--- src/rtl/sw_score_engine.sv ---
// Smith-Waterman local-alignment scoring core: one PE, one matrix cell per clock,
// query held in a column buffer while reference bases stream in one column at a time.
module sw_score_engine #(
   parameter int MAX_Q    = 16,
   parameter int SW       = 8,
   parameter int MATCH    = 2,
   parameter int MISMATCH = 1,
   parameter int GAP      = 1
) (
   input  logic                         clk,
   input  logic                         rst_n,
   input  logic                         start,
   input  logic [2*MAX_Q-1:0]           q_seq,
   input  logic [$clog2(MAX_Q+1)-1:0]   q_len,
   input  logic                         r_valid,
   input  logic [1:0]                   r_base,
   input  logic                         r_last,
   output logic                         r_ready,
   output logic                         busy,
   output logic                         done,
   output logic [SW-1:0]                max_score,
   output logic [$clog2(MAX_Q+1)-1:0]   max_i,
   output logic [15:0]                  max_j
);
   localparam int IW = $clog2(MAX_Q+1);
   localparam int QW = $clog2(MAX_Q);

   typedef enum logic [2:0] {IDLE, LOAD, WAIT_R, COMP, FIN} state_t;
   state_t r_state, w_next;

   logic [2*MAX_Q-1:0] r_q;
   logic [IW-1:0]      r_qlen, r_i, r_max_i;
   logic [SW-1:0]      r_col [MAX_Q];
   logic [SW-1:0]      r_diag, r_up, r_max_score;
   logic [1:0]         r_rbase;
   logic               r_lastf;
   logic [15:0]        r_j, r_max_j;

   logic [QW-1:0]      w_idx;
   logic [1:0]         w_qb;
   logic [SW-1:0]      w_col, w_dterm, w_left, w_upt, w_h1, w_h;
   logic [SW:0]        w_dsum;

   // Cell i lives at buffer index i-1; query base i-1 sits at bits [2(i-1)+1:2(i-1)].
   assign w_idx  = QW'(r_i - 1'b1);
   assign w_qb   = r_q[{w_idx, 1'b0} +: 2];
   assign w_col  = r_col[w_idx];
   assign w_dsum = {1'b0, r_diag} + (SW+1)'(MATCH);

   always_comb begin
      if (w_qb == r_rbase)
         w_dterm = w_dsum[SW] ? '1 : w_dsum[SW-1:0];
      else
         w_dterm = (r_diag >= SW'(MISMATCH)) ? r_diag - SW'(MISMATCH) : '0;
      w_left = (w_col >= SW'(GAP)) ? w_col - SW'(GAP) : '0;
      w_upt  = (r_up  >= SW'(GAP)) ? r_up  - SW'(GAP) : '0;
      w_h1   = (w_dterm > w_left) ? w_dterm : w_left;
      w_h    = (w_h1 > w_upt) ? w_h1 : w_upt;
   end

   always_ff @(posedge clk or negedge rst_n) begin
      if (!rst_n) r_state <= IDLE;
      else        r_state <= w_next;
   end

   always_comb begin
      w_next = r_state;
      case (r_state)
         IDLE:   if (start) w_next = LOAD;
         LOAD:   w_next = WAIT_R;
         WAIT_R: if (r_valid) begin
                    if (r_qlen == '0) w_next = r_last ? FIN : WAIT_R;
                    else              w_next = COMP;
                 end
         COMP:   if (r_i == r_qlen) w_next = r_lastf ? FIN : WAIT_R;
         FIN:    w_next = IDLE;
         default: w_next = IDLE;
      endcase
   end

   always_comb begin
      r_ready = (r_state == WAIT_R);
      busy    = (r_state != IDLE);
      done    = (r_state == FIN);
   end

   always_ff @(posedge clk or negedge rst_n) begin
      if (!rst_n) begin
         r_q         <= '0;
         r_qlen      <= '0;
         r_i         <= '0;
         r_j         <= '0;
         r_diag      <= '0;
         r_up        <= '0;
         r_rbase     <= '0;
         r_lastf     <= 1'b0;
         r_max_score <= '0;
         r_max_i     <= '0;
         r_max_j     <= '0;
         for (int k = 0; k < MAX_Q; k++) r_col[k] <= '0;
      end else begin
         case (r_state)
            IDLE: if (start) begin
               r_q         <= q_seq;
               r_qlen      <= q_len;
               r_j         <= '0;
               r_max_score <= '0;
               r_max_i     <= '0;
               r_max_j     <= '0;
               for (int k = 0; k < MAX_Q; k++) r_col[k] <= '0;
            end
            WAIT_R: if (r_valid) begin
               r_rbase <= r_base;
               r_lastf <= r_last;
               r_j     <= r_j + 16'd1;
               r_i     <= IW'(1);
               r_diag  <= '0;
               r_up    <= '0;
            end
            COMP: begin
               r_diag       <= w_col;
               r_col[w_idx] <= w_h;
               r_up         <= w_h;
               r_i          <= r_i + 1'b1;
               // Strict compare keeps the first cell to reach a new best.
               if (w_h > r_max_score) begin
                  r_max_score <= w_h;
                  r_max_i     <= r_i;
                  r_max_j     <= r_j;
               end
            end
            default: ;
         endcase
      end
   end

   assign max_score = r_max_score;
   assign max_i     = r_max_i;
   assign max_j     = r_max_j;
endmodule

--- config.mk ---
export PLATFORM = asap7
export DESIGN_NAME = sw_score_engine
export DESIGN_NICKNAME = d
export VERILOG_FILES = /design/src/rtl/sw_score_engine.sv
export SDC_FILE = /design/constraint.sdc
export NUM_CORES = 1
export LEC_CHECK = 0
export BUFFER_PORTS_ARGS = -buffer_cell BUFx4_ASAP7_75t_R
export CAP_MARGIN = 40
export CORE_MARGIN = 1.2
export CORE_UTILIZATION = 40
export CORNER = TC
export CTS_BUF_LIST = BUFx8_ASAP7_75t_R
export CTS_CLUSTER_SIZE = 14
export DETAILED_ROUTE_END_ITERATION = 7
export PLACE_DENSITY_LB_ADDON = 0.3
export SETUP_SLACK_MARGIN = 50.0
export SYNTH_ARGS = -nofsm -noshare
export SYNTH_HDL_FRONTEND = slang
export SYNTH_SLANG_ARGS = --single-unit
--- constraint.sdc ---
# times in ps, capacitances in fF
create_clock -name clk -period 1272 [get_ports clk]
set_input_delay 127.2 -clock clk [delete_from_list [all_inputs] [get_ports clk]]
set_output_delay 127.2 -clock clk [all_outputs]
set_load 0.5 [all_outputs]
* Word-level counts from Yosys, hierarchy flattened *
Index checks and enable logic that the tools add are counted.

cells by class
  reduce and logical (&&, ||, !) cells = 14
  bitwise gates (word level) = 1
  order comparisons = 8
  equality and inequality tests = 10
  muxes and demuxes = 38
  shift-type cells = 1
  add/sub/neg operators = 7

operators by type and width
  kind                                                  number
  one-hot mux 128 bit (2 select lines)                  1
  bitwise mux 128 bit                                   1
  2-to-1 mux 128 bit                                    1
  2-to-1 mux 8 bit                                      13
  one-hot mux 16 bit (2 select lines)                   2
  2-to-1 mux 16 bit                                     3
  one-hot mux 8 bit (2 select lines)                    3
  binary-select mux 8 bit (select 4 bit)                1
  demux 8 bit (select 4 bit)                            1
  indexed part select 32 x 6 -> 2 bit                   1
  >= comparator 8 x 1 -> 1 bit (second input constant)  3
  > comparator 8 bit                                    3
  subtractor 8 x 1 -> 8 bit (second input constant)     3
  one-hot mux 5 bit (2 select lines)                    2
  2-to-1 mux 3 bit                                      6
  adder 16 x 1 -> 16 bit (second input constant)        1
  2-to-1 mux 5 bit                                      3
  one-hot mux 3 bit (4 select lines)                    1
  adder 8 x 2 -> 9 bit (second input constant)          1
  AND reduction 3 bit                                   3
  != test 2 bit (second input constant)                 4
  AND reduction 2 bit                                   4
  == test 3 x 2 -> 1 bit (second input constant)        2
  nonzero test 2 bit                                    3
  other kinds (13)                                      13

word-level totals
  input port bits = 44
  output and inout port bits = 32
  bits in registers = 237

* Longest topological paths before layout *
Gate-level depths: netlist (run 1).

  depth after elaboration = 14
  gate-level depth with buffers = 30

* Least setup slack after synthesis (run 1) *
No wires, ideal clock.

  kind = reg-to-reg
  start = register r_i[0]
  end = register r_max_score[0], in the netlist max_score[0]
  stages on the path, launching flop included = 29
  period minus slack after synthesis = 983.3 ps
  path slack = 288.7 ps
  path buffers = 8
  arrival time = 954.7 ps
  cells stage by stage = DFFASRHQNx1 -> BUFx2 -> NAND2x1 -> XNOR2x2 -> BUFx2 -> OA211x2 -> OR4x1 -> OR5x1 -> BUFx6f -> AND2x4 -> AO32x1 -> OR3x1 -> OA211x2 -> BUFx3 -> AO21x2 -> AO21x1 -> BUFx6f -> XNOR2x2 -> AND4x1 -> AND3x1 -> BUFx2 -> NOR3x1 -> OA211x2 -> OA21x2 -> OR5x1 -> BUFx6f -> BUFx6f -> AO221x1 -> OAI21x1

on the way
  cells in the longest elaborated chain, start to end = 14

ends and longest elaborated chain
  item                                                                       RTL line  text
  start: declaration                                                         32        logic [IW-1:0] r_qlen, r_i, r_max_i;
  start signal: assignment                                                   124       r_i <= r_i + 1'b1;
  subtractor 4 x 1 -> 4 bit (*)                                              45        assign w_idx = QW'(r_i - 1'b1);
  NOT 4 -> 5 bit (not written as such)                                       47        assign w_col = r_col[w_idx];
  binary-select mux 8 bit (select 4 bit)                                     47
  2-to-1 mux 8 bit (not written as such) (2 in a row)                        47
  subtractor 8 x 1 -> 8 bit or >= comparator 8 x 1 -> 1 bit (tied branches)  55        w_left = (w_col >= SW'(GAP)) ? w_col - SW'(GAP) : '0;
  2-to-1 mux 8 bit                                                           55
  > comparator 8 bit                                                         57        w_h1 = (w_dterm > w_left) ? w_dterm : w_left;
  2-to-1 mux 8 bit (*)                                                       57
  > comparator 8 bit                                                         58        w_h = (w_h1 > w_upt) ? w_h1 : w_upt;
  2-to-1 mux 8 bit (*)                                                       58
  > comparator 8 bit                                                         126       if (w_h > r_max_score) begin
  != test 2 bit (no line)                                                    --
  AND reduction 3 bit (no line)                                              --
  end signal: assignment                                                     127       r_max_score <= w_h;
  end: declaration                                                           34        logic [SW-1:0] r_diag, r_up, r_max_score;

Mark *: on every way between the ends. The rest lies on a longest branch, timed or not. The select of a mux whose other input is x is not followed.
A chain may end at the register's enable or synchronous reset.

* Worst setup path after layout (run 1) *
  start = register r_i[1]
  end = register r_max_score[2], in the netlist max_score[2]

Same word-level chain as after synthesis.

==> results of run 1 <==
-- worst paths after layout --
kind	cells after the start	from	to	slack, ps
worst max register to register	24	r_i[1]$_DFFE_PN0P_	max_score[2]$_DFFE_PN0P_	92
worst max-delay path	24	r_i[1]$_DFFE_PN0P_	max_score[2]$_DFFE_PN0P_	92
worst min-delay path	1	rst_n	r_j[10]$_DFFE_PN0P_	37
max in group asynchronous	4	rst_n	r_col[77]$_DFFE_PN0P_	987
min in group clk	1	max_j[0]$_DFFE_PN0P_	max_j[0]$_DFFE_PN0P_	56
worst min register to register	1	max_j[0]$_DFFE_PN0P_	max_j[0]$_DFFE_PN0P_	56
-- placed cells by master (no fill, tap or decap), types with 3 or more instances in the layout --
cell	netlist	layout
OAI21x1	108	108
AOI211x1	3	3
AO211x2	4	4
AND2x2	43	43
OA21x2	70	70
BUFx3	17	18
AND3x1	121	121
OR2x2	35	35
AO221x1	39	39
OA22x2	5	5
BUFx16f	0	3
BUFx24	0	3
XOR2x2	17	17
AND4x1	9	9
OR3x1	99	99
NOR3x1	7	7
OR4x1	32	32
INVx2	1	5
AOI22x1	10	10
OA211x2	89	89
BUFx8	0	35
AO31x2	4	4
NAND2x1	107	107
DFFASRHQNx1	237	237
MAJx2	4	4
AO21x1	157	157
TIEHIx1	1	237
BUFx4	0	74
INVx1	171	181
AND5x1	5	5
AOI21x1	10	10
OAI22x1	3	3
NAND3x1	3	3
AO32x1	12	12
NOR2x1	50	50
XNOR2x2	17	17
OR5x1	6	6
-- state kept, by name, summed over array words and instances (netlist names), 5 cells and up --
register,cells
max_score,8
r_diag,8
r_j,16
max_j,16
r_i,5
r_up,8
r_col,128
max_i,5
r_q,32
r_qlen,5
-- cells by family after synthesis --
logic type / Yosys count
compound gates: 523
xor+xnor: 34
fa+ha+maj: 4
buf+inv: 302
flops: 237
other cells: 1
simple gates: 519
-- metrics by stage --
step / std cells / setup slack (ps)
floorplan: 1856 / 288.7
global placement: 1991 / 56.32
detailed placement: 1996 / 50.38
CTS: 2048 / 114.2
global route: 2049 / 64.47
finish: 2049 / 92.05
-- worst max-delay path, delay by kind of cell, from the launching register on --
kind / cells / cell delay, ps
simple gates: 9 / 392
flops: 1 / 82
compound gates: 12 / 495
buf+inv: 3 / 156
-- layout make-up --
class                   count  area share
repair buffers            100     0.04807
tie cells                 237     0.04261
multi-input cells        1080      0.4597
clock inverters            16    0.003536
flip-flops and latches    237      0.3693
inverters                 172     0.03099
clock buffers              35     0.02517
well taps                 172     0.02062
-- layer usage --
layer,vias to the layer above,global-route usage
M1,5918,-
M2,9532,0.2377
M3,1168,0.1889
M4,132,0.01968
M5,0,0.01526
M6,0,0
M7,-,0
-- timing repair --
action	CTS	global route
endpoints found under the setup margin	6	0
gates resized for setup	0	0
hold endpoints to repair	0	0
setup buffers	1	0
hold buffers	0	0
==> results_dict.tcl, run 1 <==
set metrics [dict create \
    vias_per_cell 8.175 \
    wl_per_cell_um 2.648 \
    core_area_um2 542.9 \
    final.min_clock_period_ps 1180 \
    route.m4.wl_um 587 \
    dr.first_iter.drc_count 474 \
    yosys.cell_types.count 44 \
    synth_commonest_cells "237 x DFFASRHQNx1, 171 x INVx1, 157 x AO21x1" \
    synth_ff_type "DFFASRHQNx1" \
    gp_congestion 0.5793 \
    rows 86 \
    cts_buffers 29 \
    fin_area_um2 243.3 \
    port_buffers 75 \
    die_w_um 25.86 \
    io_pins 76 \
    worstPathArrival_ps 1245 \
    yosysMostFrequentCell "DFFASRHQNx1" \
    grt_overflow 0 \
    fin_util 0.4481 \
    synth_comb_area_leader "compound AO/OA/AOI/OAI gates" \
    clock-sinks 237 \
    start_util 0.4053 \
    seq_area_frac_synth 0.4083 \
    rsz0062_at_grt "false" \
    synth-adder-area-share 0.002385 \
    top_layer "M5" \
    root_buffer "BUFx8" \
    slew_headroom 0.3490 \
    grt_usage 0.09451 \
    fin_tns_setup_ps 0 \
    synthArstFlopShare 1.000 \
    synth_xor_area_frac 0.02478 \
    routed_wl_mm 5.426 \
    nNetsFinal 1901 \
    hold_viol 0 \
    worst_hold_slack_ps 37.01 \
    cts_tree "built" \
    crit_slowest_cell "DFFASRHQNx1" \
    synth_compound_area_frac 0.2667 \
    synth_top_area_share 0.4083 \
    endpoint_kind "register" \
    ff_latch_area_um2 89.84 \
    wl_m3_mm 2.627 \
    drv_cap 0 \
    worstSetupPathType "register to register" \
    startpoint_type "register" \
    grt_max_degree 101 \
    fillCellCount 2721 \
    antenna_cells 0 \
    dr.pass1.iters 4 \
    post-dp-hpwl_mm 3.716 \
    clk_pin_slew_ps 16 \
    fin_crit_sh 0.9276 \
    drive_gt1_frac 0.2328 \
    final_max_slew_viol_count 0 \
    max_stage_delay_ps 82 \
    skew_ps 8.692 \
    cts_buffer_depth 3 \
    synth.cell_area_um2 220.1 \
    final_antenna_net_count 0 \
    yosys.area.top_type "DFFASRHQNx1" \
    syn_inst 1620 \
    fmax_ghz 0.8475 \
    num_vias 16750 \
    multiInputGateArea_um2 111.8 \
    cp_max_fo 49 \
    route.detailed.drc 0 \
    grt_pass1_vias 14237 \
    crit_required_ps 1337 \
    outcome "complete, no violations" \
    finalSetupViolCount 0 \
    hp-class "input port to asynchronous set/reset pin" \
    synth_area_leaders "DFFASRHQNx1 41%, AO21x1 6.2%, OAI21x1 5.7%" \
    tightest_slew_ps 208.3 \
    ys_ff_latch 237 \
    die_h_um 25.86 \
    path_cells "BUFx3, NAND2x1, OA211x2, OR3x1, OA211x2, OR4x1, OR5x1, AND2x4, AO32x1, OR3x1, OA211x2, AO21x2, AO21x1, AO22x1, OR5x1, OAI22x1, NOR3x1, NOR2x1, BUFx3, AOI22x1, OA222x2, AOI22x1, BUFx3, OA21x2" \
    grt_pass1_wl_mm 8.190 \
    synth-simple-area-share 0.2143 \
    postPlaceCellArea_um2 235.8 \
    area_delta_synth_final_pct 10.55 \
    htreeDepth 1 \
    dieArea_um2 668.5 \
    ys_warn_count 1 \
    wl_m2_mm 2.078 \
    clock_latency_ps 89 \
    avgSynthCellArea_um2 0.1358 \
]
Power of run 1 is not shown: default switching activity piles up to over one toggle a cycle in this logic, so the estimate is an artifact.
==> run 2, diff against run 1 <==
--- a/config.mk
+++ b/config.mk
@@ -8,7 +8,7 @@
 export BUFFER_PORTS_ARGS = -buffer_cell BUFx4_ASAP7_75t_R
 export CAP_MARGIN = 40
 export CORE_MARGIN = 1.2
-export CORE_UTILIZATION = 40
+export CORE_UTILIZATION = 60
 export CORNER = TC
 export CTS_BUF_LIST = BUFx8_ASAP7_75t_R
 export CTS_CLUSTER_SIZE = 14
==> constraint.sdc (replaced) <==
# times in ps, capacitances in fF
create_clock -name clk -period 1520 [get_ports clk]
set_input_delay 152 -clock clk [delete_from_list [all_inputs] [get_ports clk]]
set_output_delay 152 -clock clk [all_outputs]
set_load 0.5 [all_outputs]
==> results_dict.tcl, run 2 (synthesis gave the netlist of run 1 again) <==
set metrics [dict create \
    cts_buffers 29 \
    fin_tns_setup_ps 0 \
    rsz0062_at_grt "false" \
    max_stage_delay_ps 128 \
    startpoint_type "register" \
    slew_headroom 0.1575 \
    grt_usage 0.1300 \
    rows 70 \
    cts_resized 0 \
    cts_tree "built" \
    core_area_um2 360.3 \
    root_buffer "BUFx8" \
    post-dp-hpwl_mm 3.522 \
    regMostFlops "r_col" \
    nNetsFinal 1891 \
    drv_cap 0 \
    gp_congestion 0.6171 \
    route.detailed.drc 0 \
    grt_pass1_vias 14403 \
    die_h_um 21.55 \
    final_max_slew_viol_count 0 \
    tightest_slew_ps 269.6 \
    num_vias 16671 \
    skew_ps 8.687 \
    clk_pin_slew_ps 16 \
    grt_max_degree 98 \
    die_w_um 21.55 \
    most-common-layout-cells "237 x DFFASRHQNx1, 237 x TIEHIx1, 183 x INVx1, 157 x AO21x1, 121 x AND3x1" \
    postPlaceCellArea_um2 233.5 \
    cpLargestDelayFamily "compound AO/OA/AOI/OAI gates" \
    largest_reg_flops 128 \
    cp_max_fo 48 \
    final_antenna_net_count 0 \
    antenna_cells 0 \
    htreeDepth 1 \
    area_delta_synth_final_pct 9.150 \
    path_cells "BUFx3, INVx1, OA211x2, OR3x1, AND3x1, OR4x1, OR5x1, AND2x4, AO32x1, OR3x1, OA211x2, AO21x2, AO21x1, AO22x1, OR5x1, OAI22x1, NOR3x1, OA211x2, OA21x2, OR5x1, AOI22x1, BUFx3, OA21x2" \
    finalSetupViolCount 0 \
    drive_gt1_frac 0.2260 \
    dr.first_iter.drc_count 611 \
    hp-class "register to register" \
    worstSetupPathType "register to register" \
    crit_required_ps 1588 \
    vias_per_cell 8.323 \
    io_pins 76 \
    endpoint_kind "register" \
    routed_wl_mm 5.076 \
    cts_setup_buffers 0 \
    hold_viol 0 \
    start_util 0.6108 \
    outcome "complete, no violations" \
    fin_area_um2 240.2 \
    fmax_ghz 0.7479 \
    cts_buffer_depth 3 \
    clock_latency_ps 89 \
    reg.largest.list "r_col x128, r_q x32" \
    postCtsHoldBufs 0 \
    final.min_clock_period_ps 1337 \
    path_buf_inv 3 \
    grt_overflow 0 \
    clock-sinks 237 \
    dieArea_um2 464.4 \
    dr.pass1.iters 6 \
    fin_crit_sh 0.8797 \
    grt_pass1_wl_mm 7.831 \
    port_buffers 75 \
    worstPathArrival_ps 1405 \
    wl_per_cell_um 2.534 \
    crit_slowest_cell "INVx1" \
]
[run 2: layout make-up]
type	count	area, um2
fill	1864	120.1
timing repair buffer	90	10.06
sequential	237	89.84
tap	140	4.082
clock inverter	14	0.6998
multi-input combinational	1080	111.8
inverter	172	7.538
tie	237	10.37
clock buffer	33	5.774
[run 2: final timing paths]
path,start,to,slack (ps),cells after the start
worst max-delay path,r_i[0]$_DFFE_PN0P_,max_score[6]$_DFFE_PN0P_,183,23
worst max register to register,r_i[0]$_DFFE_PN0P_,max_score[6]$_DFFE_PN0P_,183,23
worst min register to register,max_j[5]$_DFFE_PN0P_,max_j[5]$_DFFE_PN0P_,56,1
min in group asynchronous,rst_n,max_j[12]$_DFFE_PN0P_,70,1
worst min-delay path,max_j[5]$_DFFE_PN0P_,max_j[5]$_DFFE_PN0P_,56,1
max in group asynchronous,rst_n,r_col[80]$_DFFE_PN0P_,1157,4
[run 2: metal layers]
metal / GRT usage / up-vias / wire length [um]
M7: 0 / - / 0
M6: 0 / 0 / 0
M5: 0.02463 / 0 / 160
M4: 0.03412 / 150 / 784
M3: 0.2655 / 1546 / 2500
M2: 0.3123 / 9081 / 1631
M1: - / 5894 / -
[run 2: per-stage QoR]
step / instances / setup WS (ps) / utilization / hold slack (ps)
global placement: 1952 / 243.4 / 0.6448 / 56.91
detailed placement: 1955 / 216.5 / 0.6482 / 56.97
global route: 2003 / 164.1 / 0.6667 / 57.58
floorplan: 1856 / 536.7 / - / 54.78
CTS: 2002 / 210.4 / 0.6661 / 56.66
finish: 2003 / 182.9 / 0.6667 / 56.32
Power of run 2 is left out for the same reason.
==> run 3, diff against run 2 <==
--- a/config.mk
+++ b/config.mk
@@ -7,8 +7,7 @@
 export LEC_CHECK = 0
 export BUFFER_PORTS_ARGS = -buffer_cell BUFx4_ASAP7_75t_R
 export CAP_MARGIN = 40
-export CORE_MARGIN = 1.2
-export CORE_UTILIZATION = 60
+export CORE_UTILIZATION = 50
 export CORNER = TC
 export CTS_BUF_LIST = BUFx8_ASAP7_75t_R
 export CTS_CLUSTER_SIZE = 14
==> results_dict.tcl, run 3 (synthesis gave the netlist of run 1 again) <==
set metrics [dict create \
    cts_buffers 29 \
    gp_congestion 0.6171 \
    post-dp-hpwl_mm 3.584 \
    port_buffers 75 \
    clk_pin_slew_ps 15 \
    skew_ps 7.189 \
    grt_max_degree 150 \
    worstSetupPathType "register to register" \
    dr.first_iter.drc_count 540 \
    final.min_clock_period_ps 1305 \
    grt_overflow 0 \
    root_buffer "BUFx8" \
    nNetsFinal 1892 \
    die_h_um 22.98 \
    area_delta_synth_final_pct 9.925 \
    hp-class "register to register" \
    endpoint_kind "register" \
    wl_per_cell_um 2.601 \
    reg2reg_depth 23 \
    grt_usage 0.1158 \
    io_pins 76 \
    cts_tree "built" \
    antenna_cells 0 \
    top_layer "M5" \
    drv_cap 0 \
    wl_m2_mm 1.847 \
    finalSetupViolCount 0 \
    clock_latency_ps 87 \
    fin_ws_ps 215.2 \
    route.detailed.drc 0 \
    num_vias 16704 \
    fmax_ghz 0.7664 \
    regMostFlops "r_col" \
    slew_headroom 0.01320 \
    largest_reg_flops 128 \
    r2r_start "r_i[1]$_DFFE_PN0P_" \
    start_util 0.5052 \
    cts_setup_buffers 0 \
    routed_wl_mm 5.259 \
    cts_resized 0 \
    hold_depth 1 \
    rsz0062_at_grt "false" \
    hold_viol 0 \
    outcome "complete, no violations" \
    min-delay-start "max_j[7]$_DFFE_PN0P_" \
    holdPathEnd "max_j[7]$_DFFE_PN0P_" \
    grt_pass1_wl_mm 7.960 \
    reg.largest.list "r_col x128, r_q x32" \
    vias_per_cell 8.261 \
    postPlaceCellArea_um2 233.9 \
    worstPathArrival_ps 1372 \
    cp_max_fo 149 \
    route.m4.wl_um 718 \
    preCtsSetupSlack_ps 214.5 \
    dr.pass1.iters 4 \
    postCtsHoldBufs 0 \
    rows 77 \
    startpoint_type "register" \
    final_antenna_net_count 0 \
    wl_m3_mm 2.526 \
    r2r_end "max_i[1]$_DFFE_PN0P_" \
    fin_area_um2 241.9 \
    clock-sinks 237 \
    tightest_slew_ps 315.8 \
    fillCellCount 2218 \
    most-common-layout-cells "237 x DFFASRHQNx1, 237 x TIEHIx1, 181 x INVx1, 157 x AO21x1, 121 x AND3x1" \
    drive_gt1_frac 0.2291 \
    htreeDepth 1 \
    fin_crit_sh 0.8584 \
    cts_buffer_depth 3 \
    final_max_slew_viol_count 0 \
    core_area_um2 435.6 \
    ff2ff_setup_slack_ps 215 \
    fin_tns_setup_ps 0 \
    die_w_um 22.98 \
    grt_pass1_vias 14192 \
    dieArea_um2 528.0 \
    crit_required_ps 1587 \
]
run 3: cell types whose count changed in the layout (fill, tap and decap cells not counted), moves of 2 or more:
cell    previous run  this run
INVx2              2         6
BUFx3             11         6
BUFx6f             1         4
BUFx10             1         3
BUFx8             33        35
INVx1            183       181
run 3: layout make-up:
| type | instances | area [um2] | area share |
|---|---|---|---|
| inverters | 172 | 7.538 | 0.03116 |
| multi-input cells | 1080 | 111.8 | 0.4623 |
| clock buffers | 35 | 6.124 | 0.02531 |
| well taps | 154 | 4.491 | 0.01856 |
| repair buffers | 91 | 10.91 | 0.04508 |
| flip-flops and latches | 237 | 89.84 | 0.3714 |
| tie cells | 237 | 10.37 | 0.04285 |
| clock inverters | 16 | 0.8019 | 0.003315 |
run 3: layer usage:
| layer | GRT usage | up-vias |
|---|---|---|
| M5 | 0.02368 | 0 |
| M3 | 0.2276 | 1438 |
| M4 | 0.02312 | 153 |
| M6 | 0 | 0 |
| M1 | - | 5900 |
| M7 | 0 | - |
| M2 | 0.2938 | 9213 |
run 3: critical path, cell delays in order (launching register included):
cell	delay [ps]
DFFASRHQNx1	58
BUFx10	43
INVx1	95
AND2x2	51
AO221x1	35
OA211x2	39
OR4x1	51
OR5x1	78
AND2x4	33
AO32x1	39
OR3x1	35
OA211x2	42
AO21x2	38
AO21x1	45
AO22x1	38
OR5x1	55
OA22x2	50
NAND2x2	31
OAI21x1	57
AND2x2	42
OR5x1	105
AOI22x1	55
BUFx10	40
OA21x2	25
run 3: worst max-delay path by stage:
stage,start,end
after floorplan,r_i[0]$_DFFE_PN0P_,max_score[0]$_DFFE_PN0P_
after global placement,r_i[0]$_DFFE_PN0P_,max_score[2]$_DFFE_PN0P_
after CTS,r_i[0]$_DFFE_PN0P_,max_i[1]$_DFFE_PN0P_
after detailed placement,r_i[0]$_DFFE_PN0P_,max_i[0]$_DFFE_PN0P_
after global routing,r_i[0]$_DFFE_PN0P_,max_score[2]$_DFFE_PN0P_
final,r_i[1]$_DFFE_PN0P_,max_i[1]$_DFFE_PN0P_
run 3: through the flow:
step	hold slack, ps	util	instances
2_1_floorplan	54.78	-	1856
6_report	55.77	0.5553	2022
3_3_place_gp	56.84	0.5341	1963
3_5_place_dp	56.88	0.5370	1968
4_1_cts	56.60	0.5529	2019
5_1_grt	58.11	0.5553	2022
Power of run 3 is left out for the same reason.
